The PDK used here is IHP SG13G2 with a modified .lib file: the timing, capacitance and power values were changed, while the .lef, .gds and wire RC files are unchanged. All results below are for the modified .lib, and differ from what the original PDK gives.

### config.mk
export PLATFORM = ihp-sg13g2
export DESIGN_NAME = jtframe_ba0_arbiter_flat
export DESIGN_NICKNAME = d
export VERILOG_FILES = /design/src/rtl/jtframe_ba0_arbiter_if.sv /design/src/rtl/jtframe_ba0_arbiter.sv /design/src/flat_wrapper.sv
export SDC_FILE = /design/constraint.sdc
export NUM_CORES = 1
export LEC_CHECK = 0
export BUFFER_PORTS_ARGS = -buffer_cell sg13g2_buf_2
export CORE_AREA = 20 20 215 121
export CTS_BUF_LIST = sg13g2_buf_8
export CTS_CLUSTER_SIZE = 4
export DETAILED_ROUTE_END_ITERATION = 12
export DIE_AREA = 0 0 235 141
export LIB_FILES = /design/modified/sg13g2_stdcell_typ_1p20V_25C.lib
export PLACE_DENSITY = 0.85
export SYNTH_ARGS = -nofsm -noshare
export SYNTH_HDL_FRONTEND = slang
export SYNTH_SLANG_ARGS = --single-unit
### constraint.sdc
create_clock -name clk_i -period 1.9 [get_ports clk_i]
set_clock_uncertainty 0.2 [all_clocks]
set_input_delay 0.285 -clock clk_i [delete_from_list [all_inputs] [get_ports clk_i]]
set_output_delay 0.285 -clock clk_i [all_outputs]
set_load 0.05 [all_outputs]
### src/rtl/jtframe_ba0_arbiter_if.sv
// Bundles for the bank-0 arbiter: the game-side requester bus and the SDRAM bank-0 port.
// Game side: the core is master, the arbiter is slave. Bank side: the arbiter is master.

interface jtframe_ba0_req_if #(
    parameter int unsigned AW = 22,
    parameter int unsigned N  = 4
);
    logic              hold;
    logic [N-1:0]      req;
    logic [N-1:0]      we;
    logic [N*AW-1:0]   addr;
    logic [N*16-1:0]   din;
    logic [N*2-1:0]    din_m;
    logic [N-1:0]      ok;
    logic              err;
    logic [15:0]       dout;
    logic              busy;

    modport master (
        output hold, req, we, addr, din, din_m,
        input  ok, err, dout, busy
    );
    modport slave (
        input  hold, req, we, addr, din, din_m,
        output ok, err, dout, busy
    );
endinterface

interface jtframe_ba0_bank_if #(
    parameter int unsigned AW = 22
);
    logic [AW-1:0] ba0_addr;
    logic          ba0_rd;
    logic          ba0_wr;
    logic [15:0]   ba0_din;
    logic [1:0]    ba0_din_m;
    logic          ba0_ack;
    logic          ba0_rdy;
    logic [15:0]   sdram_dout;

    modport master (
        output ba0_addr, ba0_rd, ba0_wr, ba0_din, ba0_din_m,
        input  ba0_ack, ba0_rdy, sdram_dout
    );
    modport slave (
        input  ba0_addr, ba0_rd, ba0_wr, ba0_din, ba0_din_m,
        output ba0_ack, ba0_rdy, sdram_dout
    );
endinterface

### src/rtl/jtframe_ba0_arbiter.sv
// Round-robin arbiter sharing SDRAM bank 0 among up to four requesters, one transaction
// at a time, with an ack-to-rdy watchdog that aborts stuck transactions.

module jtframe_ba0_arbiter #(
    parameter int unsigned AW   = 22,
    parameter int unsigned N    = 4,
    parameter int unsigned TOUT = 255   // must be >= 1
) (
    input  logic                clk_i,
    input  logic                rst_i,
    jtframe_ba0_req_if.slave    game_io,
    jtframe_ba0_bank_if.master  bank_io
);
    localparam int unsigned SW = 2;
    localparam int unsigned TW = $clog2(TOUT + 1);

    typedef enum logic [1:0] {StIdle, StReq, StWait, StDone} state_e;

    state_e          state_q, state_d;
    logic [SW-1:0]   last_q, last_d;
    logic [SW-1:0]   slot_q, slot_d;
    logic [AW-1:0]   addr_q, addr_d;
    logic [15:0]     din_q, din_d;
    logic [1:0]      din_m_q, din_m_d;
    logic            we_q, we_d;
    logic            err_l_q, err_l_d;
    logic [TW-1:0]   wdog_q, wdog_d;
    logic            rd_q, rd_d;
    logic            wr_q, wr_d;
    logic [N-1:0]    ok_q, ok_d;
    logic            err_q, err_d;
    logic [15:0]     dout_q, dout_d;
    logic            busy_q, busy_d;

    logic            gnt_vld;
    logic [SW-1:0]   gnt_idx;
    logic [SW-1:0]   idx;

    // Scan downward in offset so the nearest set bit after last_q wins.
    always_comb begin
        gnt_vld = 1'b0;
        gnt_idx = '0;
        idx     = '0;
        for (int k = int'(N); k >= 1; k--) begin
            idx = SW'((int'(last_q) + k) % int'(N));
            if (game_io.req[idx]) begin
                gnt_vld = 1'b1;
                gnt_idx = idx;
            end
        end
    end

    always_comb begin
        state_d = state_q;
        last_d  = last_q;
        slot_d  = slot_q;
        addr_d  = addr_q;
        din_d   = din_q;
        din_m_d = din_m_q;
        we_d    = we_q;
        err_l_d = err_l_q;
        wdog_d  = wdog_q;
        rd_d    = rd_q;
        wr_d    = wr_q;
        ok_d    = '0;
        err_d   = 1'b0;
        dout_d  = dout_q;
        busy_d  = busy_q;
        case (state_q)
            StIdle: begin
                if (!game_io.hold && gnt_vld) begin
                    slot_d  = gnt_idx;
                    last_d  = gnt_idx;
                    addr_d  = game_io.addr[32'(gnt_idx) * AW +: AW];
                    din_d   = game_io.din[32'(gnt_idx) * 16 +: 16];
                    din_m_d = game_io.din_m[32'(gnt_idx) * 2 +: 2];
                    we_d    = game_io.we[gnt_idx];
                    rd_d    = ~game_io.we[gnt_idx];
                    wr_d    = game_io.we[gnt_idx];
                    err_l_d = 1'b0;
                    busy_d  = 1'b1;
                    state_d = StReq;
                end
            end
            StReq: begin
                if (bank_io.ba0_ack) begin
                    rd_d   = 1'b0;
                    wr_d   = 1'b0;
                    // Counts cycles elapsed since the ack cycle.
                    wdog_d = TW'(1);
                    if (bank_io.ba0_rdy) begin
                        if (!we_q) dout_d = bank_io.sdram_dout;
                        state_d = StDone;
                    end else begin
                        state_d = StWait;
                    end
                end
            end
            StWait: begin
                wdog_d = wdog_q + TW'(1);
                if (bank_io.ba0_rdy) begin
                    if (!we_q) dout_d = bank_io.sdram_dout;
                    state_d = StDone;
                end else if (wdog_q >= TW'(TOUT - 1)) begin
                    // Abort so the strobe lands TOUT+1 cycles after the ack cycle.
                    err_l_d = 1'b1;
                    state_d = StDone;
                end
            end
            StDone: begin
                ok_d[slot_q] = 1'b1;
                err_d        = err_l_q;
                err_l_d      = 1'b0;
                busy_d       = 1'b0;
                state_d      = StIdle;
            end
            default: state_d = StIdle;
        endcase
    end

    always_ff @(posedge clk_i) begin
        if (rst_i) begin
            state_q <= StIdle;
            last_q  <= SW'(N - 1);
            slot_q  <= '0;
            addr_q  <= '0;
            din_q   <= '0;
            din_m_q <= '0;
            we_q    <= 1'b0;
            err_l_q <= 1'b0;
            wdog_q  <= '0;
            rd_q    <= 1'b0;
            wr_q    <= 1'b0;
            ok_q    <= '0;
            err_q   <= 1'b0;
            dout_q  <= '0;
            busy_q  <= 1'b0;
        end else begin
            state_q <= state_d;
            last_q  <= last_d;
            slot_q  <= slot_d;
            addr_q  <= addr_d;
            din_q   <= din_d;
            din_m_q <= din_m_d;
            we_q    <= we_d;
            err_l_q <= err_l_d;
            wdog_q  <= wdog_d;
            rd_q    <= rd_d;
            wr_q    <= wr_d;
            ok_q    <= ok_d;
            err_q   <= err_d;
            dout_q  <= dout_d;
            busy_q  <= busy_d;
        end
    end

    assign game_io.ok         = ok_q;
    assign game_io.err        = err_q;
    assign game_io.dout       = dout_q;
    assign game_io.busy       = busy_q;
    assign bank_io.ba0_addr   = addr_q;
    assign bank_io.ba0_rd     = rd_q;
    assign bank_io.ba0_wr     = wr_q;
    assign bank_io.ba0_din    = din_q;
    assign bank_io.ba0_din_m  = din_m_q;

endmodule

### src/flat_wrapper.sv
// flat-port wrapper written by rule: the top's interface ports become plain ports
module jtframe_ba0_arbiter_flat 
#(
    parameter int unsigned AW   = 22,
    parameter int unsigned N    = 4,
    parameter int unsigned TOUT = 255                  
)
  (clk_i, rst_i, game_io_hold, game_io_req, game_io_we, game_io_addr, game_io_din, game_io_din_m, game_io_ok, game_io_err, game_io_dout, game_io_busy, bank_io_ba0_addr, bank_io_ba0_rd, bank_io_ba0_wr, bank_io_ba0_din, bank_io_ba0_din_m, bank_io_ba0_ack, bank_io_ba0_rdy, bank_io_sdram_dout);
  jtframe_ba0_req_if #(.AW(AW), .N(N)) game_io_i ();
  jtframe_ba0_bank_if #(.AW(AW)) bank_io_i ();
  input  logic clk_i;
  input  logic rst_i;
  input wire logic [$bits(game_io_i.hold)-1:0] game_io_hold;
  input wire logic [$bits(game_io_i.req)-1:0] game_io_req;
  input wire logic [$bits(game_io_i.we)-1:0] game_io_we;
  input wire logic [$bits(game_io_i.addr)-1:0] game_io_addr;
  input wire logic [$bits(game_io_i.din)-1:0] game_io_din;
  input wire logic [$bits(game_io_i.din_m)-1:0] game_io_din_m;
  output wire logic [$bits(game_io_i.ok)-1:0] game_io_ok;
  output wire logic [$bits(game_io_i.err)-1:0] game_io_err;
  output wire logic [$bits(game_io_i.dout)-1:0] game_io_dout;
  output wire logic [$bits(game_io_i.busy)-1:0] game_io_busy;
  output wire logic [$bits(bank_io_i.ba0_addr)-1:0] bank_io_ba0_addr;
  output wire logic [$bits(bank_io_i.ba0_rd)-1:0] bank_io_ba0_rd;
  output wire logic [$bits(bank_io_i.ba0_wr)-1:0] bank_io_ba0_wr;
  output wire logic [$bits(bank_io_i.ba0_din)-1:0] bank_io_ba0_din;
  output wire logic [$bits(bank_io_i.ba0_din_m)-1:0] bank_io_ba0_din_m;
  input wire logic [$bits(bank_io_i.ba0_ack)-1:0] bank_io_ba0_ack;
  input wire logic [$bits(bank_io_i.ba0_rdy)-1:0] bank_io_ba0_rdy;
  input wire logic [$bits(bank_io_i.sdram_dout)-1:0] bank_io_sdram_dout;
  assign game_io_i.hold = game_io_hold;
  assign game_io_i.req = game_io_req;
  assign game_io_i.we = game_io_we;
  assign game_io_i.addr = game_io_addr;
  assign game_io_i.din = game_io_din;
  assign game_io_i.din_m = game_io_din_m;
  assign game_io_ok = game_io_i.ok;
  assign game_io_err = game_io_i.err;
  assign game_io_dout = game_io_i.dout;
  assign game_io_busy = game_io_i.busy;
  assign bank_io_ba0_addr = bank_io_i.ba0_addr;
  assign bank_io_ba0_rd = bank_io_i.ba0_rd;
  assign bank_io_ba0_wr = bank_io_i.ba0_wr;
  assign bank_io_ba0_din = bank_io_i.ba0_din;
  assign bank_io_ba0_din_m = bank_io_i.ba0_din_m;
  assign bank_io_i.ba0_ack = bank_io_ba0_ack;
  assign bank_io_i.ba0_rdy = bank_io_ba0_rdy;
  assign bank_io_i.sdram_dout = bank_io_sdram_dout;
  jtframe_ba0_arbiter #(.AW(AW), .N(N), .TOUT(TOUT)) u_core (.clk_i(clk_i), .rst_i(rst_i), .game_io(game_io_i), .bank_io(bank_io_i));
endmodule
### ihp-sg13g2_excerpts/config.mk
# Excerpt of ihp-sg13g2/config.mk
# A value set with ?= is a default, which the design's own settings replace.
export DONT_USE_CELLS += \
sg13g2_lgcp_1 \
sg13g2_sighold \
sg13g2_slgcp_1 \
sg13g2_dfrbp_2
export CORE_MARGIN ?= 17.5
export PLACE_DENSITY ?= 0.65
export MIN_ROUTING_LAYER    ?= Metal2
export MAX_ROUTING_LAYER    ?= Metal5
### ihp-sg13g2_excerpts/tech.lef
# Excerpt of ihp-sg13g2/lef/sg13g2_tech.lef
LAYER Metal1
  TYPE ROUTING ;
  DIRECTION HORIZONTAL ;
  PITCH 0.42 ;
  WIDTH 0.16 ;
END Metal1
LAYER Metal2
  TYPE ROUTING ;
  DIRECTION VERTICAL ;
  PITCH 0.48 ;
  WIDTH 0.20 ;
END Metal2
LAYER Metal3
  TYPE ROUTING ;
  DIRECTION HORIZONTAL ;
  PITCH 0.42 ;
  WIDTH 0.20 ;
END Metal3
LAYER Metal4
  TYPE ROUTING ;
  DIRECTION VERTICAL ;
  PITCH 0.48 ;
  WIDTH 0.20 ;
END Metal4
LAYER Metal5
  TYPE ROUTING ;
  DIRECTION HORIZONTAL ;
  PITCH 0.42 ;
  WIDTH 0.20 ;
END Metal5
# Excerpt of ihp-sg13g2/lef/sg13g2_stdcell.lef
SITE CoreSite
  CLASS CORE ;
  SIZE 0.48 BY 3.78 ;
END CoreSite
### ihp-sg13g2_excerpts/setRC.tcl
# Excerpt of ihp-sg13g2/setRC.tcl
# Resistance in kohm and capacitance in pF, per um of wire. Final timing uses extracted values instead.
set_layer_rc -layer Metal2 -resistance 2.53519E-03 -capacitance 1.69121E-04
set_layer_rc -layer Metal3 -resistance 1.54329E-03 -capacitance 1.82832E-04
set_layer_rc -layer Metal4 -resistance 6.31424E-04 -capacitance 1.66454E-04
set_layer_rc -layer Metal5 -resistance 6.84051E-04 -capacitance 8.57431E-05
set_wire_rc -signal -resistance 2.07259E-03 -capacitance 1.73072E-04
set_wire_rc -clock -resistance 2.48603E-03 -capacitance 1.44812E-04
### ihp-sg13g2_excerpts/modified/cells.lib
/* modified .lib: these are not the original PDK's values */
/* Excerpt of the modified library that the flow read. It holds, for a selection of cell families,
   the type with the most total area after synthesis of run 1. Some cells of the worst setup path
   after layout of run 1 are included. Some of that path's arcs have their delay table, with only
   the index points near the path's slews and loads. Of an arc's conditions, only those that set its
   delay on the path are kept. The other tables are samples, cut to their first index points. Other
   cells, attributes and tables are omitted. */
/* /design/modified/sg13g2_stdcell_typ_1p20V_25C.lib (modified) */
library (sg13g2_stdcell_typ_1p20V_25C) {
  delay_model : table_lookup;
  capacitive_load_unit (1,pf);
  leakage_power_unit : "1pW";
  time_unit : "1ns";
  voltage_unit : "1V";
  input_threshold_pct_fall : 50;
  input_threshold_pct_rise : 50;
  nom_voltage : 1.2;
  output_threshold_pct_fall : 50;
  output_threshold_pct_rise : 50;
  slew_lower_threshold_pct_fall : 20;
  slew_lower_threshold_pct_rise : 20;
  slew_upper_threshold_pct_fall : 80;
  slew_upper_threshold_pct_rise : 80;
  power_lut_template (POWER_7x7ds1) {
    variable_1 : input_transition_time;
    variable_2 : total_output_net_capacitance;
  }
  lu_table_template (TIMING_DELAY_7x7ds1) {
    variable_1 : input_net_transition;
    variable_2 : total_output_net_capacitance;
  }
  power_lut_template (passive_POWER_7x1ds1) {
    variable_1 : input_transition_time;
  }
  cell (sg13g2_a21o_1) {
    area : 12.7008;
    pin (X) {
      direction : "output";
      function : "((A1*A2)+B1)";
      timing () {
        related_pin : "A1";
        timing_sense : positive_unate;
        timing_type : combinational;
        when : "!B1";
        cell_fall (TIMING_DELAY_7x7ds1) {
          index_1 ("0.0186, 0.0966, 0.174");
          index_2 ("0.001, 0.0234");
          values ( \
            "0.185903, 0.314453", \
            "0.246266, 0.376185", \
            "0.286846, 0.420324" \
          );
        }
      }
    }
    pin (A1) {
      direction : "input";
      capacitance : 0.00217406;
    }
    pin (A2) {
      direction : "input";
      capacitance : 0.00224587;
    }
    pin (B1) {
      direction : "input";
      capacitance : 0.0021053;
    }
  }
  cell (sg13g2_a22oi_1) {
    area : 10.8486;
    cell_leakage_power : 163.861;
    pin (Y) {
      direction : "output";
      function : "!((A1*A2)+(B1*B2))";
    }
    pin (A1) {
      direction : "input";
      capacitance : 0.00248289;
    }
    pin (A2) {
      direction : "input";
      capacitance : 0.00247655;
    }
    pin (B1) {
      direction : "input";
      capacitance : 0.0024303;
    }
    pin (B2) {
      direction : "input";
      capacitance : 0.00241231;
    }
  }
  cell (sg13g2_and2_1) {
    area : 9.072;
    cell_leakage_power : 225.68;
    pin (X) {
      direction : "output";
      function : "(A*B)";
      timing () {
        related_pin : "A";
        timing_sense : positive_unate;
        timing_type : combinational;
        cell_rise (TIMING_DELAY_7x7ds1) {
          index_1 ("0.0186, 0.0966, 0.174");
          index_2 ("0.001, 0.0234");
          values ( \
            "0.123313, 0.251253", \
            "0.183186, 0.312936", \
            "0.222476, 0.353763" \
          );
        }
      }
    }
    pin (A) {
      direction : "input";
      capacitance : 0.00239001;
    }
    pin (B) {
      direction : "input";
      capacitance : 0.00238395;
    }
  }
  cell (sg13g2_buf_4) {
    area : 14.5152;
    pin (X) {
      direction : "output";
      function : "A";
      timing () {
        related_pin : "A";
        timing_sense : positive_unate;
        timing_type : combinational;
        cell_rise (TIMING_DELAY_7x7ds1) {
          index_1 ("0.0186, 0.0966");
          index_2 ("0.001, 0.0936");
          values ( \
            "0.0871611, 0.180161", \
            "0.138451, 0.232905" \
          );
        }
      }
    }
    pin (A) {
      direction : "input";
      capacitance : 0.00425747;
    }
  }
  cell (sg13g2_buf_8) {
    area : 23.5872;
    cell_leakage_power : 1073.67;
    pin (X) {
      direction : "output";
      function : "A";
    }
    pin (A) {
      direction : "input";
      capacitance : 0.00985065;
    }
  }
  cell (sg13g2_dfrbpq_1) {
    area : 48.9888;
    cell_leakage_power : 714.722;
    pin (Q) {
      direction : "output";
      function : "IQ";
    }
    pin (CLK) {
      direction : "input";
      capacitance : 0.00285277;
      internal_power () {
        rise_power (passive_POWER_7x1ds1) {
          index_1 ("0.0186, 0.0966");
          values ( \
            "0.0149132, 0.0143917" \
          );
        }
      }
    }
    pin (D) {
      direction : "input";
      capacitance : 0.00146221;
    }
    pin (RESET_B) {
      direction : "input";
      capacitance : 0.00523926;
    }
    ff (IQ,IQN) {
      clear : "RESET_B'";
      clocked_on : "CLK";
      next_state : "D";
    }
  }
  cell (sg13g2_dfrbpq_2) {
    area : 50.8032;
    pin (Q) {
      direction : "output";
      function : "IQ";
      timing () {
        related_pin : "CLK";
        timing_sense : non_unate;
        timing_type : rising_edge;
        cell_fall (TIMING_DELAY_7x7ds1) {
          index_1 ("0.0186, 0.0966, 0.174");
          index_2 ("0.001, 0.0468");
          values ( \
            "0.220171, 0.302503", \
            "0.269772, 0.35201", \
            "0.303188, 0.385419" \
          );
        }
      }
    }
    pin (CLK) {
      direction : "input";
      capacitance : 0.00286243;
    }
    pin (D) {
      direction : "input";
      capacitance : 0.00146598;
    }
    pin (RESET_B) {
      direction : "input";
      capacitance : 0.00528464;
    }
    ff (IQ,IQN) {
      clear : "RESET_B'";
      clocked_on : "CLK";
      next_state : "D";
    }
  }
  cell (sg13g2_inv_1) {
    area : 5.4432;
    cell_leakage_power : 76.8639;
    pin (Y) {
      direction : "output";
      function : "!(A)";
      timing () {
        related_pin : "A";
        timing_sense : negative_unate;
        timing_type : combinational;
        cell_rise (TIMING_DELAY_7x7ds1) {
          index_1 ("0.0186, 0.0966, 0.174");
          index_2 ("0.001, 0.0234, 0.039");
          values ( \
            "0.0265285, 0.109517, 0.165297", \
            "0.0513851, 0.164319, 0.222321", \
            "0.0638025, 0.207729, 0.272496" \
          );
        }
      }
    }
    pin (A) {
      direction : "input";
      capacitance : 0.00235131;
    }
  }
  cell (sg13g2_mux2_1) {
    area : 18.144;
    cell_leakage_power : 601.067;
    pin (X) {
      direction : "output";
      function : "(!S*A0)+(S*A1)";
      timing () {
        related_pin : "S";
        timing_sense : negative_unate;
        timing_type : combinational;
        when : "(A0 * !A1)";
        cell_fall (TIMING_DELAY_7x7ds1) {
          index_1 ("0.0966, 0.174");
          index_2 ("0.001, 0.0234, 0.039");
          values ( \
            "0.292386, 0.404595, 0.466218", \
            "0.328552, 0.44056, 0.502437" \
          );
        }
      }
      internal_power () {
        related_pin : "S";
        rise_power (POWER_7x7ds1) {
          index_1 ("0.0186, 0.0966, 0.174");
          index_2 ("0.001, 0.0234");
          values ( \
            "0.00907677, 0.00945737", \
            "0.00898543, 0.00934673", \
            "0.00895423, 0.00924473" \
          );
        }
      }
    }
    pin (A0) {
      direction : "input";
      capacitance : 0.00255811;
    }
    pin (A1) {
      direction : "input";
      capacitance : 0.00265384;
    }
    pin (S) {
      direction : "input";
      capacitance : 0.00464629;
    }
  }
  cell (sg13g2_nand2_1) {
    area : 7.2576;
    cell_leakage_power : 148.679;
    pin (Y) {
      direction : "output";
      function : "!(A*B)";
      timing () {
        related_pin : "A";
        timing_sense : negative_unate;
        timing_type : combinational;
        cell_fall (TIMING_DELAY_7x7ds1) {
          index_1 ("0.174, 0.3294, 0.6408");
          index_2 ("0.001, 0.0234, 0.039");
          values ( \
            "0.0822159, 0.251497, 0.337737", \
            "0.104168, 0.321444, 0.422615", \
            "0.135298, 0.424656, 0.553744" \
          );
        }
      }
      internal_power () {
        related_pin : "B";
        rise_power (POWER_7x7ds1) {
          index_1 ("0.0186, 0.0966, 0.174");
          index_2 ("0.001, 0.0234");
          values ( \
            "0.0022826, 0.00245524", \
            "0.00210409, 0.00229595", \
            "0.00224022, 0.00222379" \
          );
        }
      }
    }
    pin (A) {
      direction : "input";
      capacitance : 0.00259734;
    }
    pin (B) {
      direction : "input";
      capacitance : 0.00268031;
    }
  }
  cell (sg13g2_nor2_1) {
    area : 7.2576;
    cell_leakage_power : 185.749;
    pin (Y) {
      direction : "output";
      function : "!(A+B)";
      timing () {
        related_pin : "A";
        timing_sense : negative_unate;
        timing_type : combinational;
        cell_rise (TIMING_DELAY_7x7ds1) {
          index_1 ("0.0186, 0.0966, 0.174");
          index_2 ("0.001, 0.0234");
          values ( \
            "0.0625024, 0.257646", \
            "0.0977598, 0.30402", \
            "0.116917, 0.344482" \
          );
        }
      }
    }
    pin (A) {
      direction : "input";
      capacitance : 0.00291905;
    }
    pin (B) {
      direction : "input";
      capacitance : 0.0028023;
    }
  }
  cell (sg13g2_o21ai_1) {
    area : 9.072;
    cell_leakage_power : 150.702;
    pin (Y) {
      direction : "output";
      function : "!((A1+A2)*B1)";
      timing () {
        related_pin : "A1";
        timing_sense : negative_unate;
        timing_type : combinational;
        cell_rise (TIMING_DELAY_7x7ds1) {
          index_1 ("0.0186, 0.0966");
          index_2 ("0.001, 0.0234, 0.039");
          values ( \
            "0.0888992, 0.297424, 0.440209", \
            "0.126813, 0.340523, 0.483684" \
          );
        }
      }
    }
    pin (A1) {
      direction : "input";
      capacitance : 0.00310183;
    }
    pin (A2) {
      direction : "input";
      capacitance : 0.00307335;
    }
    pin (B1) {
      direction : "input";
      capacitance : 0.00295286;
    }
  }
  cell (sg13g2_or3_1) {
    area : 12.7008;
    cell_leakage_power : 204.831;
    pin (X) {
      direction : "output";
      function : "(A+B+C)";
      timing () {
        related_pin : "A";
        timing_sense : positive_unate;
        timing_type : combinational;
        cell_rise (TIMING_DELAY_7x7ds1) {
          index_1 ("0.0186, 0.0966, 0.174");
          index_2 ("0.001, 0.0234");
          values ( \
            "0.0916701, 0.18772", \
            "0.149728, 0.246337", \
            "0.189199, 0.28736" \
          );
        }
      }
    }
    pin (A) {
      direction : "input";
      capacitance : 0.00295742;
    }
    pin (B) {
      direction : "input";
      capacitance : 0.0028815;
    }
    pin (C) {
      direction : "input";
      capacitance : 0.00273951;
    }
  }
  cell (sg13g2_tiehi) {
    area : 7.2576;
    cell_leakage_power : 89.4218;
    pin (L_HI) {
      direction : "output";
      function : "1";
    }
  }
  cell (sg13g2_xor2_1) {
    area : 14.5152;
    cell_leakage_power : 273.529;
    pin (X) {
      direction : "output";
      function : "(A^B)";
      timing () {
        related_pin : "A";
        timing_sense : non_unate;
        timing_type : combinational;
        cell_rise (TIMING_DELAY_7x7ds1) {
          index_1 ("0.0186, 0.0966");
          index_2 ("0.001, 0.0234");
          values ( \
            "0.0663606, 0.215454", \
            "0.0986937, 0.252857" \
          );
        }
      }
    }
    pin (A) {
      direction : "input";
      capacitance : 0.00471112;
    }
    pin (B) {
      direction : "input";
      capacitance : 0.0042112;
    }
  }
}
Results with the modified .lib:
After elaboration in Yosys (flattened, before gate mapping)

Index checks and enable logic that the tools add are counted.

Reductions and logical operators: 15
$add $sub $neg: 5
Shifts and indexed selects: 3
$lt $le $gt $ge: 8
Multiply operators: 1
Bitwise operators: 2
Equal/unequal tests: 8
Multiplexer cells: 43

Operator list:

| kind                                                     | number |
|---|---|
| variable part select 88 x 8 -> 22 bit                    | 1 |
| variable part select 64 x 7 -> 16 bit                    | 1 |
| 2-to-1 mux 16 bit                                        | 3 |
| one-hot mux 16 bit (2 select lines)                      | 1 |
| < comparator 2 x 3 -> 1 bit, second input constant       | 6 |
| 2-to-1 mux 1 bit                                         | 18 |
| 2-to-1 mux 2 bit                                         | 8 |
| one-hot mux 8 bit (2 select lines)                       | 1 |
| binary-select mux 1 bit (select 2 bit)                   | 5 |
| adder 8 x 1 -> 8 bit, second input constant              | 1 |
| greater-or-equal comparator 8 bit, second input constant | 1 |
| 2-to-1 mux 8 bit                                         | 1 |
| one-hot mux 2 bit (4 select lines)                       | 1 |
| variable part select 8 x 4 -> 2 bit                      | 1 |
| multiplier 2 x 4 -> 6 bit, second input constant         | 1 |
| one-hot mux 1 bit (2 select lines)                       | 3 |
| AND reduction 2 bit                                      | 3 |
| AND reduction 3 bit                                      | 2 |
| nonzero test 2 bit                                       | 3 |
| adder 2 x 1 -> 2 bit, second input constant              | 2 |
| adder 2 bit, second input constant                       | 2 |
| equality test 2 bit, second input constant               | 2 |
| inequality test 2 x 1 -> 1 bit, second input constant    | 2 |
| inequality test 2 bit, second input constant             | 2 |
| other kinds (12)                                         | 14 |

Input port bits: 189
Register bits: 80
Word-level logic and storage cells: 100
Output and inout port bits: 64

Longest topological paths before layout

Gate-level depths: netlist of run 1.

Depth after elaboration: 12
Depth in mapped cells: 9
Depth with buffers taken out: 6

Least setup slack after synthesis of run 1

Ideal clock, no wire load.

Kind: input to register
Start: in game_io_req[2]
End: reg u_core.addr_q[0] (netlist: u_core.bank_io.ba0_addr[0])
Path slack: -0.055 ns
Library setup time: 0.167 ns
Stages: 8
Arrival time: 1.587 ns
Cell sequence: nand2b_1 > a21o_1 > nand3_1 > buf_2 > buf_4 > mux2_1 > a22oi_1 > nand2_1

Longest elaborated chain between the ends: 8
Elaborated cells between the ends (all ways): 20
Those cells by class: mul (1); shift (1); mux (16); reduce/logical (2)

Ends and longest elaborated chain:

| element                                                                      | RTL line                                             | text |
|---|---|---|
| start, declared                                                              | flat_wrapper.sv:14                                   | `input wire logic [$bits(game_io_i.req)-1:0] game_io_req;` |
| binary-select mux 1 bit (select 2 bit)                                       | jtframe_ba0_arbiter.sv:46                            | `if (game_io.req[idx]) begin` |
| 2-to-1 mux 1 bit (implied by the code)                                       | jtframe_ba0_arbiter.sv:46                            |  |
| 2-to-1 mux 2 bit or 2-to-1 mux 1 bit (tied branches) (4 in a row)            | jtframe_ba0_arbiter.sv:46                            |  |
| multiplier 2 x 4 -> 6 bit or logical AND 1 bit (tied branches)               | jtframe_ba0_arbiter.sv:74, jtframe_ba0_arbiter.sv:71 |  |
| variable part select 88 x 8 -> 22 bit or AND reduction 2 bit (tied branches) | --                                                   |  |
| end signal, assigned                                                         | jtframe_ba0_arbiter.sv:142                           | `addr_q <= addr_d;` |
| end, declared                                                                | jtframe_ba0_arbiter.sv:22                            | `logic [AW-1:0] addr_q, addr_d;` |

Several ways; a longest one is shown, not always the timed one. The select of a mux whose other input is x is not followed.
A chain may end at the register's enable or synchronous reset.

Final worst setup path of run 1

Start: reg u_core.last_q[0]
End: reg u_core.addr_q[3] (netlist: u_core.bank_io.ba0_addr[3])

Longest elaborated chain between the ends: 9
Elaborated cells between the ends (all ways): 24
Those cells by class: add/sub (4); mul (1); shift (1); mux (16); reduce/logical (2)

Ends and longest elaborated chain:

| element                                                                      | RTL line                                             | text |
|---|---|---|
| start, declared                                                              | jtframe_ba0_arbiter.sv:20                            | `logic [SW-1:0] last_q, last_d;` |
| start signal, assigned                                                       | jtframe_ba0_arbiter.sv:124                           | `last_q <= SW'(N - 1);` |
| start signal, assigned                                                       | jtframe_ba0_arbiter.sv:140                           | `last_q <= last_d;` |
| adder 2 x 1 -> 2 bit                                                         | jtframe_ba0_arbiter.sv:45                            | `idx = SW'((int'(last_q) + k) % int'(N));` |
| binary-select mux 1 bit (select 2 bit)                                       | jtframe_ba0_arbiter.sv:46                            |  |
| 2-to-1 mux 1 bit (implied by the code)                                       | jtframe_ba0_arbiter.sv:46                            |  |
| 2-to-1 mux 2 bit or 2-to-1 mux 1 bit (tied branches) (4 in a row)            | jtframe_ba0_arbiter.sv:46                            |  |
| multiplier 2 x 4 -> 6 bit or logical AND 1 bit (tied branches)               | jtframe_ba0_arbiter.sv:74, jtframe_ba0_arbiter.sv:71 |  |
| variable part select 88 x 8 -> 22 bit or AND reduction 2 bit (tied branches) | --                                                   |  |

Several ways; a longest one is shown, not always the timed one. The select of a mux whose other input is x is not followed.

The excerpt's cells in the synthesized netlist of run 1

Cells by type:

| cell             | number | area (sq um) |
|---|---|---|
| dfrbpq_1         | 80     | 3919.1 |
| mux2_1           | 80     | 1451.5 |
| nand2_1          | 126    | 914.5 |
| a22oi_1          | 41     | 444.8 |
| buf_8            | 10     | 235.9 |
| buf_4            | 9      | 130.6 |
| nor2_1           | 18     | 130.6 |
| o21ai_1          | 9      | 81.6 |
| xor2_1           | 4      | 58.1 |
| and2_1           | 5      | 45.4 |
| a21o_1           | 2      | 25.4 |
| inv_1            | 3      | 16.3 |
| or3_1            | 1      | 12.7 |
| tiehi            | 1      | 7.3 |
| other types (19) | 77     | 776.6 |
| all cells        | 466    | 8250.3 |

Cell delays on the worst setup path of the routed design of run 1

Extracted parasitics: loads include the wires, and delays are computed at the effective capacitance, not at the whole load.

Kind: register to register
Clock arrival at the launching flip-flop: 0.2975 ns

Arc by arc:

| cell     | pins     | edges        | input wire delay (ns) | input transition (ns) | output load (pF) | cell delay (ns) | arrival at the output (ns) |
|---|---|---|---|---|---|---|---|
| dfrbpq_2 | CLK to Q | rise to fall | 0.0000                | 0.0377                | 0.0089           | 0.2465          | 0.5440 |
| nand2b_1 | A_N to Y | fall to fall | 0.0001                | 0.0365                | 0.0096           | 0.1338          | 0.6778 |
| a21o_1   | A1 to X  | fall to fall | 0.0000                | 0.0882                | 0.0064           | 0.2709          | 0.9488 |
| nand3_1  | C to Y   | fall to rise | 0.0001                | 0.0736                | 0.0057           | 0.0853          | 1.0341 |
| buf_4    | A to X   | rise to rise | 0.0000                | 0.0647                | 0.0197           | 0.1363          | 1.1705 |
| buf_8    | A to X   | rise to rise | 0.0005                | 0.0461                | 0.0675           | 0.1161          | 1.2871 |
| buf_2    | A to X   | rise to rise | 0.0029                | 0.0570                | 0.0403           | 0.1656          | 1.4556 |
| mux2_1   | S to X   | rise to fall | 0.0009                | 0.1121                | 0.0075           | 0.3322          | 1.7886 |
| a22oi_1  | A1 to Y  | fall to rise | 0.0001                | 0.0786                | 0.0063           | 0.2173          | 2.0060 |
| nand2_1  | A to Y   | rise to fall | 0.0001                | 0.1855                | 0.0031           | 0.1002          | 2.1063 |

Arrival time: 2.1063 ns
Required time: 1.8292 ns
Path slack: -0.2772 ns

Results with the modified .lib:
==> results by group, run 1 <==
GRT
  – Antenna violations before repair: 0
  – Vias in the first global route: 4,875
  – Grt ovf: 0
  – Pin count of the biggest net entering global routing: 17
  – Tot GR Track Use: 9.19%
  – Global-route wire length before repair: 34,300 um

Detailed routing
  – Final WL: 23,500 um
  – Vias: 4,469
  – WL Metal3: 10,800 um
  – Residual DRC: 0
  – 1st-pass router iterations: 4
  – Post-DRT Antenna Nets: 0
  – Metal2 wire length: 12,300 um
  – Vias per cell: 5.15
  – DR WL/cell: 27.1 um
  – Wire length on Metal4: 339 um
  – Initial DRC count: 235

Placement
  – Hpwl dp: 19,600 um
  – # port buffers: 252
  – DP Cell Count: 836
  – DP Area: 11,500 um2
  – Placer congestion estimate: 0.636

Layout
  – Commonest non-fill, non-tap cell in the layout: buf_2
  – Diode count: 0
  – Fill count: 964
  – Nets: 1,058
  – Area Overhead vs Synth: 49.8%
  – Final Instance Count excl. Fillers: 867
  – Multi-input logic area: 3940 um2
  – Reg area: 3920 um2
  – Most frequent cells in the layout: buf_2, nand2_1, mux2_1, tiehi, dfrbpq_1
  – Layout cell share with drive strength beyond 1: 40.7%
  – Post-layout instance area: 12,400 um2
  – Final Util: 64.7%

Critical path
  – WP data required: 1.83 ns
  – Max FO, Critical Path: 8
  – CP Class: flip-flop to flip-flop
  – Worst Setup Start Kind: flip-flop
  – Crit path DAT: 2.11 ns
  – Critical path endpoint category: flip-flop

Yosys
  – Mapped cell area: 8250 um2
  – Top FF cell, synth: dfrbpq_1
  – Syn Inst Count: 466
  – Syn avg cell area: 17.7 um2
  – Seq/Total Area, Yosys: 47.5%
  – Distinct cells, synth: 33
  – Warnings from Yosys: 1
  – Synthesis-stage register bit count: 80

Timing
  – RSZ-0062 raised after global routing: true
  – Max-fanout violation count: 1
  – Slew Limit Headroom: 89.8%
  – Slew Limit Fails: 0
  – Fmax: 459 MHz
  – Setup WS post-layout: -0.277 ns
  – Final Setup Violations: 43
  – Setup_tns: -8.96 ns
  – Final Cycle Share: 115%
  – Fin. Hold Viols: 0
  – Crit path time final: 2.18 ns
  – Worst-Margin Slew: 0.257 ns

Min path
  – Min-Delay Path Class: primary input to flip-flop

CTS
  – Clock tree buffer depth: 2
  – Worst skew pair latency: 0.30 ns
  – H-tree lvl count: 4
  – CTS sink cnt: 80
  – Clock slew seen by the registers of the worst setup and hold paths: 0.04 ns
  – # hold bufs at CTS: 0
  – Root buffer cell: buf_8
  – CTS tree: built
  – CTS Buf Count: 17

Die
  – Die W: 235 um
  – Num ports: 253
  – TAP cells: 0
  – Row count: 26
  – Die height: 141 um
  – Die Area: 33,100 um2
  – Initial Util: 43.2%
  – Core area: 19,100 um2

Flow run
  – Max-cap violation count: 0

Power and ir drop
  – Logic pwr share: 19.6%
  – Clock power share: 19.8%
  – Internal: 4500 uW
  – LEAKAGE: 0.814 uW
  – Worst vdd ir: 0.00622 V
  – Switching Power: 1030 uW
  – Register share of total power: 60.7%
  – P per Cell Area: 448 nW/um2
  – Power consumption: 5530 uW
  – Net Sw Frac: 18.7%

Run status
  – Failing checks: max-fanout violations, negative setup slack
  – Status: finished with violations
[path summary, 6_finish.rpt]
check,startpoint,end,slack [ns],cells past startpoint
max,u_core.last_q[0]$_SDFFE_PP1P_,u_core.bank_io.ba0_addr[3]$_SDFFE_PP0P_,-0.28,9
max reg2reg,u_core.last_q[0]$_SDFFE_PP1P_,u_core.bank_io.ba0_addr[3]$_SDFFE_PP0P_,-0.28,9
min reg2reg,u_core.bank_io.ba0_addr[16]$_SDFFE_PP0P_,u_core.bank_io.ba0_addr[16]$_SDFFE_PP0P_,0.18,2
min,bank_io_sdram_dout[4],u_core.game_io.dout[4]$_SDFFE_PP0P_,0.05,3
[sequential cells by signal (all words and copies together), names as in the netlist, 2 cells and up]
| register | count |
|---|---|
| u_core.bank_io.ba0_din_m | 2 |
| u_core.wdog_q | 8 |
| u_core.game_io.ok | 4 |
| u_core.slot_q | 2 |
| u_core.last_q | 2 |
| u_core.game_io.dout | 16 |
| u_core.bank_io.ba0_din | 16 |
| u_core.bank_io.ba0_addr | 22 |
| u_core.state_q | 2 |
[logic make-up (layout without fill, tap and decap cells)]
| group | after synthesis | in the layout | synth area share (%) |
|---|---|---|---|
| AOI/OAI and AO/OA | 78 | 78 | 9.55 |
| xor gates and xnor gates | 6 | 6 | 1.06 |
| buffers and inverters | 36 | 358 | 5.96 |
| DFF | 80 | 80 | 47.5 |
| muxes | 81 | 81 | 18.1 |
| other | 1 | 80 | 0.0880 |
| and+or+nand+nor | 184 | 184 | 17.8 |
[what timing repair did]
item                                    CTS  global route
pin swaps                                40            33
setup buffers                            12             5
gates resized for setup                  29            30
hold endpoints to repair                  0             0
endpoints found under the setup margin   45            62
[power groups by stage]
stage / clock, uW / combinational (uW) / sequential [uW]
after detailed placement: 0 / 990 / 3390
after global placement: 0 / 974 / 3380
after CTS: 1120 / 1050 / 3350
final: 1090 / 1080 / 3360
after floorplan: 0 / 464 / 3560
after global routing: 1180 / 1150 / 3360
[cells in the mapped netlist (4+ instances only)]
library cell	instances	area (um2)
a22oi_1	41	445
nand2_1	126	914
buf_2	4	36.3
o21ai_1	9	81.6
buf_8	10	236
a21oi_1	26	236
nor2b_1	6	54.4
nor2_1	18	131
nand3_1	6	54.4
and2_1	5	45.4
dfrbpq_1	80	3920
mux2_1	80	1450
nand2b_1	7	63.5
buf_4	9	131
xor2_1	4	58.1
buf_1	10	72.6
[critical path, stage by stage (launching register included)]
cell	delay [ns]
dfrbpq_2	0.25
nand2b_1	0.13
a21o_1	0.27
nand3_1	0.09
buf_4	0.14
buf_8	0.12
buf_2	0.17
mux2_1	0.33
a22oi_1	0.22
nand2_1	0.10
[cell type report]
| type | instances | share of cell area [%] |
|---|---|---|
| Timing Repair Buffer | 338 | 28.3 |
| Inverter | 3 | 0.132 |
| Tie cell | 80 | 4.70 |
| Multi-Input combinational cell | 349 | 31.9 |
| Sequential cell | 80 | 31.7 |
| Clock buffer | 17 | 3.24 |
[routing by layer]
layer	global-route usage, %	vias up	part of all wire [%]
Metal4	0.176	0	1.4
Metal1	-	2409	-
Metal2	21.8	2005	53
Metal5	0	-	0
Metal3	15.5	55	46
[stage by stage]
stage | hold slack, ns | setup slack (ns)
2_1_floorplan | 0.156 | -0.0445
3_3_place_gp | 0.161 | -0.404
3_5_place_dp | 0.167 | -0.642
4_1_cts | 0.0278 | -0.223
5_1_grt | 0.0280 | -0.430
6_report | 0.0469 | -0.277
(Power assumes the default switching activity.)
==> run 2, diff against run 1 <==
- CORE_AREA: 20 20 215 121 -> 18 18 213 119
- DIE_AREA: 0 0 235 141 -> 0 0 231 137
- REMOVE_ABC_BUFFERS: unset -> 1
Results with the modified .lib:
==> results by group, run 2 (synthesized netlist as in run 1, its figures left out) <==
Run status
  – Status: finished with violations
  – Failing checks: max-fanout violations, negative setup slack

CTS
  – Root buffer cell: buf_8
  – CTS Buf Count: 17
  – Clock slew seen by the registers of the worst setup and hold paths: 0.04 ns
  – CTS sink cnt: 80
  – Clock tree buffer depth: 2
  – CTS tree: built
  – # hold bufs at CTS: 0
  – Worst skew pair latency: 0.30 ns
  – H-tree lvl count: 4

GRT
  – Antenna violations before repair: 0
  – Global-route wire length before repair: 34,200 um
  – Tot GR Track Use: 9.31%
  – Vias in the first global route: 4,971
  – Grt ovf: 0
  – Pin count of the biggest net entering global routing: 17

Critical path
  – Setup crit start: u_core.last_q[0]$_SDFFE_PP1P_
  – Max FO, Critical Path: 8
  – Critical Path Stages: 9
  – Delay-heaviest family, CP: compound AO/OA/AOI/OAI gates
  – Crit-path most repeated cell: buf_8
  – WP data required: 1.83 ns
  – Crit path cell chain: nand2b_1, a21o_1, nand3_1, buf_8, buf_16, buf_8, mux2_1, a22oi_1, nand2_1
  – Crit path DAT: 2.15 ns
  – Critical path endpoint category: flip-flop
  – CP Class: flip-flop to flip-flop
  – Worst Setup EP: u_core.bank_io.ba0_din[7]$_SDFFE_PP0P_
  – Reg2Reg Depth: 9
  – Worst r2r src: u_core.last_q[0]$_SDFFE_PP1P_
  – Reg-to-Reg End: u_core.bank_io.ba0_din[7]$_SDFFE_PP0P_
  – Worst Setup Start Kind: flip-flop
  – CP max stage delay: 0.27 ns
  – Bufs and invs on worst path: 3
  – R2r setup slk: -0.32 ns
  – Critical path's slowest cell: dfrbpq_2

Layout
  – Final Instance Count excl. Fillers: 874
  – Layout cell share with drive strength beyond 1: 37.5%
  – Max FFs per register: 22
  – Diode count: 0
  – Commonest non-fill, non-tap cell in the layout: buf_2
  – Most frequent cells in the layout: buf_2, nand2_1, mux2_1, tiehi, dfrbpq_1
  – Nets: 1,065
  – Area Overhead vs Synth: 50.2%

Timing
  – RSZ-0062 raised after global routing: true
  – Final Setup Violations: 43
  – Slew Limit Fails: 0
  – Worst-Margin Slew: 0.263 ns
  – Setup WS post-layout: -0.322 ns
  – Fmax: 450 MHz
  – Max-fanout violation count: 1
  – Crit path time final: 2.22 ns
  – Fin. Hold Viols: 0
  – Slew Limit Headroom: 89.5%
  – Final Cycle Share: 117%

Detailed routing
  – Post-DRT Antenna Nets: 0
  – 1st-pass router iterations: 4
  – Final WL: 23,000 um
  – Metal2 wire length: 11,500 um
  – Vias per cell: 5.20
  – DR WL/cell: 26.3 um
  – Initial DRC count: 253
  – Wire length on Metal4: 350 um
  – Vias: 4,543
  – WL Metal3: 11,100 um
  – Residual DRC: 0

Power and ir drop
  – Worst vdd ir: 0.00619 V
  – Power consumption: 5580 uW
  – P per Cell Area: 450 nW/um2
  – LEAKAGE: 0.811 uW

Placement
  – # port buffers: 252
  – Worst slack at placement: -0.498 ns
  – Hpwl dp: 19,100 um
  – Placer congestion estimate: 0.624
  – DP Cell Count: 844

Die
  – Die W: 231 um
  – Row count: 26
  – Num ports: 253
  – Die height: 137 um
  – Die Area: 31,600 um2
  – Initial Util: 43.2%
  – TAP cells: 0
  – Core area: 19,100 um2

Min path
  – Min-Delay Path Class: primary input to flip-flop
  – HP Start: bank_io_sdram_dout[4]

Flow run
  – Max-cap violation count: 0
[run 2: layout make-up]
| cell class | count | area (um2) |
|---|---|---|
| Inverter | 3 | 16.3 |
| Tie cell | 80 | 581 |
| Timing Repair Buffer | 345 | 3610 |
| Sequential cell | 80 | 3920 |
| Clock buffer | 17 | 401 |
| Multi-Input combinational cell | 349 | 3870 |
| Fill cell | 956 | 6710 |
[run 2: how the worst min path moves through the flow]
stage,to,cells past startpoint
final,u_core.game_io.dout[4]$_SDFFE_PP0P_,3
after CTS,u_core.game_io.dout[4]$_SDFFE_PP0P_,3
after global placement,u_core.bank_io.ba0_din[8]$_SDFFE_PP0P_,2
after detailed placement,u_core.bank_io.ba0_din[6]$_SDFFE_PP0P_,2
after floorplan,u_core.game_io.ok[2]$_SDFF_PP0_,1
after global routing,u_core.game_io.dout[13]$_SDFFE_PP0P_,3
[run 2: worst register-to-register path, delay by kind of cell (launching register included)]
family | cells | stage delay [ns]
DFF | 1 | 0.27
and+or+nand+nor | 3 | 0.45
buffers and inverters | 3 | 0.44
AOI/OAI and AO/OA | 2 | 0.48
muxes | 1 | 0.23
[run 2: power by group]
group | internal [uW] | switching [uW] | total (uW)
combinational | 588 | 548 | 1140
sequential | 3300 | 49.8 | 3350
clock | 644 | 441 | 1090
[run 2: repair_timing]
action / in CTS / in global routing
setup buffers: 6 / 9
resized for setup: 22 / 17
endpoints found under the hold margin: 0 / 0
pin swaps: 61 / 48
endpoints found under the setup margin: 44 / 62
[run 2: per-stage QoR]
stage	cell area, um2	utilization (%)	hold slack, ns	TNS [ns]
after global placement	11600	60.6	0.160	-14.10
after CTS	12200	63.8	0.0382	-9.19
after global routing	12400	64.9	0.0385	-16.44
final	12400	64.9	0.0476	-10.74
after floorplan	8350	-	0.156	-136.44
after detailed placement	11600	60.6	0.167	-16.53
[run 2: routing by layer]
metal	vias up	GRT usage (%)	share of wire, %
Metal1	2420	-	-
Metal2	2050	21.1	50
Metal3	73	16.6	49
Metal4	0	0	1.5
Metal5	-	0	0
==> run 3, diff against run 2 <==
- ABC_AREA: unset -> 1
- CORE_AREA: 18 18 213 119 -> 18 18 238 132
- DIE_AREA: 0 0 231 137 -> 0 0 256 150
- PLACE_DENSITY: 0.85 -> 0.86
Results with the modified .lib:
==> results by group, run 3 <==
Run status
  – Status: finished with violations
  – Failing checks: max-fanout violations, negative setup slack

Power and ir drop
  – Power consumption: 9640 uW
  – Worst vdd ir: 0.0168 V
  – LEAKAGE: 0.959 uW
  – P per Cell Area: 587 nW/um2

Timing
  – Max-fanout violation count: 1
  – Final Setup Violations: 49
  – RSZ-0062 raised after global routing: true
  – Slew Limit Fails: 0
  – Fmax: 455 MHz
  – Slew Limit Headroom: 88.7%
  – Worst-Margin Slew: 0.284 ns
  – Crit path time final: 2.20 ns
  – Fin. Hold Viols: 0
  – Final Cycle Share: 116%
  – Setup WS post-layout: -0.297 ns

Detailed routing
  – DR WL/cell: 22.5 um
  – Post-DRT Antenna Nets: 0
  – Residual DRC: 0
  – 1st-pass router iterations: 4
  – Final WL: 32,500 um
  – Initial DRC count: 664
  – Vias: 7,557
  – Vias per cell: 5.24

Die
  – Num ports: 253
  – Core area: 24,000 um2
  – Die W: 256 um
  – Initial Util: 48.7%
  – Row count: 29
  – Die Area: 38,400 um2
  – Die height: 150 um
  – TAP cells: 0

Yosys
  – Warnings from Yosys: 1
  – Distinct cells, synth: 25
  – Synthesis-stage register bit count: 80
  – Top FF cell, synth: dfrbpq_1
  – Synth cell count leaders: nand2_1, inv_1, nand3_1
  – Syn avg cell area: 11.7 um2
  – Syn Inst Count: 999
  – Top cells by area, synth: dfrbpq_1, nand2_1, nand3_1
  – Area share of the largest cell type after synthesis: 33.5%
  – Seq/Total Area, Yosys: 33.5%
  – Most common cell in the netlist: nand2_1
  – Mapped cell area: 11,700 um2
  – Post-synth top area cell: dfrbpq_1

Critical path
  – Max FO, Critical Path: 8
  – R2r setup slk: -0.30 ns
  – WP data required: 1.85 ns
  – Reg-to-Reg End: u_core.bank_io.ba0_addr[20]$_SDFFE_PP0P_
  – Worst r2r src: u_core.last_q[0]$_SDFFE_PP1P_
  – Critical path endpoint category: flip-flop
  – Reg2Reg Depth: 17
  – Crit path DAT: 2.14 ns
  – CP Class: flip-flop to flip-flop
  – Worst Setup Start Kind: flip-flop

GRT
  – Pin count of the biggest net entering global routing: 17
  – Tot GR Track Use: 10.2%
  – Grt ovf: 0
  – Global-route wire length before repair: 46,400 um
  – Vias in the first global route: 7,018
  – Antenna violations before repair: 0

Layout
  – Layout cell share with drive strength beyond 1: 39.1%
  – Area Overhead vs Synth: 40.3%
  – Final Util: 68.3%
  – Reg area: 3920 um2
  – Multi-input logic area: 5610 um2
  – Commonest non-fill, non-tap cell in the layout: nand2_1
  – Nets: 1,632
  – Fill count: 1,147
  – Max FFs per register: 22
  – Diode count: 0
  – Most frequent cells in the layout: nand2_1, buf_2, inv_1

Placement
  – # port buffers: 252
  – Hpwl dp: 25,100 um
  – Placer congestion estimate: 0.540

CTS
  – CTS Buf Count: 17
  – Worst skew pair latency: 0.30 ns
  – H-tree lvl count: 4
  – CTS sink cnt: 80
  – CTS tree: built
  – Root buffer cell: buf_8
  – Clock slew seen by the registers of the worst setup and hold paths: 0.04 ns
  – Clock tree buffer depth: 2

Min path
  – HP Start: bank_io_sdram_dout[14]
  – Min-Delay Path Class: primary input to flip-flop
  – Hold Path Cell Cnt: 3
  – Hold Path End: u_core.game_io.dout[14]$_SDFFE_PP0P_

Flow run
  – Max-cap violation count: 0
run 3: what timing repair did:
item / 4_1_cts / 5_1_grt
endpoints found under the hold margin: 0 / 1
endpoints found under the setup margin: 65 / 67
pin swaps: 27 / 36
setup buffers: 8 / 15
gates resized for setup: 57 / 61
hold buffers: 0 / 2
run 3: worst max-delay path by stage:
stage                                        from  slack [ns]  cells past startpoint                                        to
floorplan           u_core.last_q[0]$_SDFFE_PP1P_       -1.42                     13  u_core.bank_io.ba0_addr[11]$_SDFFE_PP0P_
global placement    u_core.last_q[0]$_SDFFE_PP1P_       -0.19                     16  u_core.bank_io.ba0_addr[21]$_SDFFE_PP0P_
CTS                 u_core.last_q[0]$_SDFFE_PP1P_       -0.20                     16   u_core.bank_io.ba0_din[14]$_SDFFE_PP0P_
global route        u_core.last_q[1]$_SDFFE_PP1P_       -0.44                     15  u_core.bank_io.ba0_addr[20]$_SDFFE_PP0P_
finish              u_core.last_q[0]$_SDFFE_PP1P_       -0.30                     17  u_core.bank_io.ba0_addr[20]$_SDFFE_PP0P_
detailed placement  u_core.last_q[0]$_SDFFE_PP1P_       -0.34                     15    u_core.bank_io.ba0_din[4]$_SDFFE_PP0P_
run 3: worst max-delay path: stages (launching register included):
cell and delay, ns:
dfrbpq_2 0.34, nand2_2 0.10, nand2_2 0.07, nand2_2 0.08
nand2_2 0.06, inv_2 0.04, nand2_2 0.07, buf_8 0.16
buf_16 0.12, buf_2 0.10, nand3_1 0.13, nand2_1 0.10
inv_1 0.07, nand2_2 0.05, nand3_1 0.13, nand2_1 0.11
nand2_2 0.08, inv_2 0.04
run 3: metal layers:
metal	share of wire, %	wire length (um)	vias to the layer above	track usage, %
Metal4	9.3	3030	2	0.469
Metal3	32	10400	419	12.1
Metal5	0	0	-	0.0630
Metal2	59	19100	3311	30.7
Metal1	-	-	3825	-
run 3: logic make-up (layout without fill, tap and decap cells):
group                     count (synthesis)  after routing  synth area share [%]
other                                     1             80                0.0620
DFF                                      80             80                  33.5
xor gates and xnor gates                  2              2                 0.248
and+or+nand+nor                         595            595                  42.6
buffers and inverters                   276            639                  20.1
AOI/OAI and AO/OA                        45             45                  3.55
run 3: layout make-up:
type                       instances  share of cell area (%)
inverter                         218                    7.98
multi-input combinational        642                    34.2
sequential                        80                    23.9
clock buffer                      17                    2.44
timing repair buffer             404                    28.0
tie                               80                    3.54
run 3: where the power goes:
group / internal [uW] / switching, uW
Clock: 645 / 463
Sequential: 3690 / 140
Combinational: 2200 / 2510
run 3: metrics by stage:
step	setup WS (ns)	TNS (ns)	instances	instance area [um2]	hold WS [ns]
2_1_floorplan	-1.42	-74.04	1020	11200	0.145
3_5_place_dp	-0.339	-12.23	1401	15100	0.176
5_1_grt	-0.437	-17.60	1441	16400	0.0757
4_1_cts	-0.196	-6.97	1425	16000	0.0000955
6_report	-0.297	-10.42	1441	16400	0.0864
3_3_place_gp	-0.189	-6.33	1401	15100	0.158
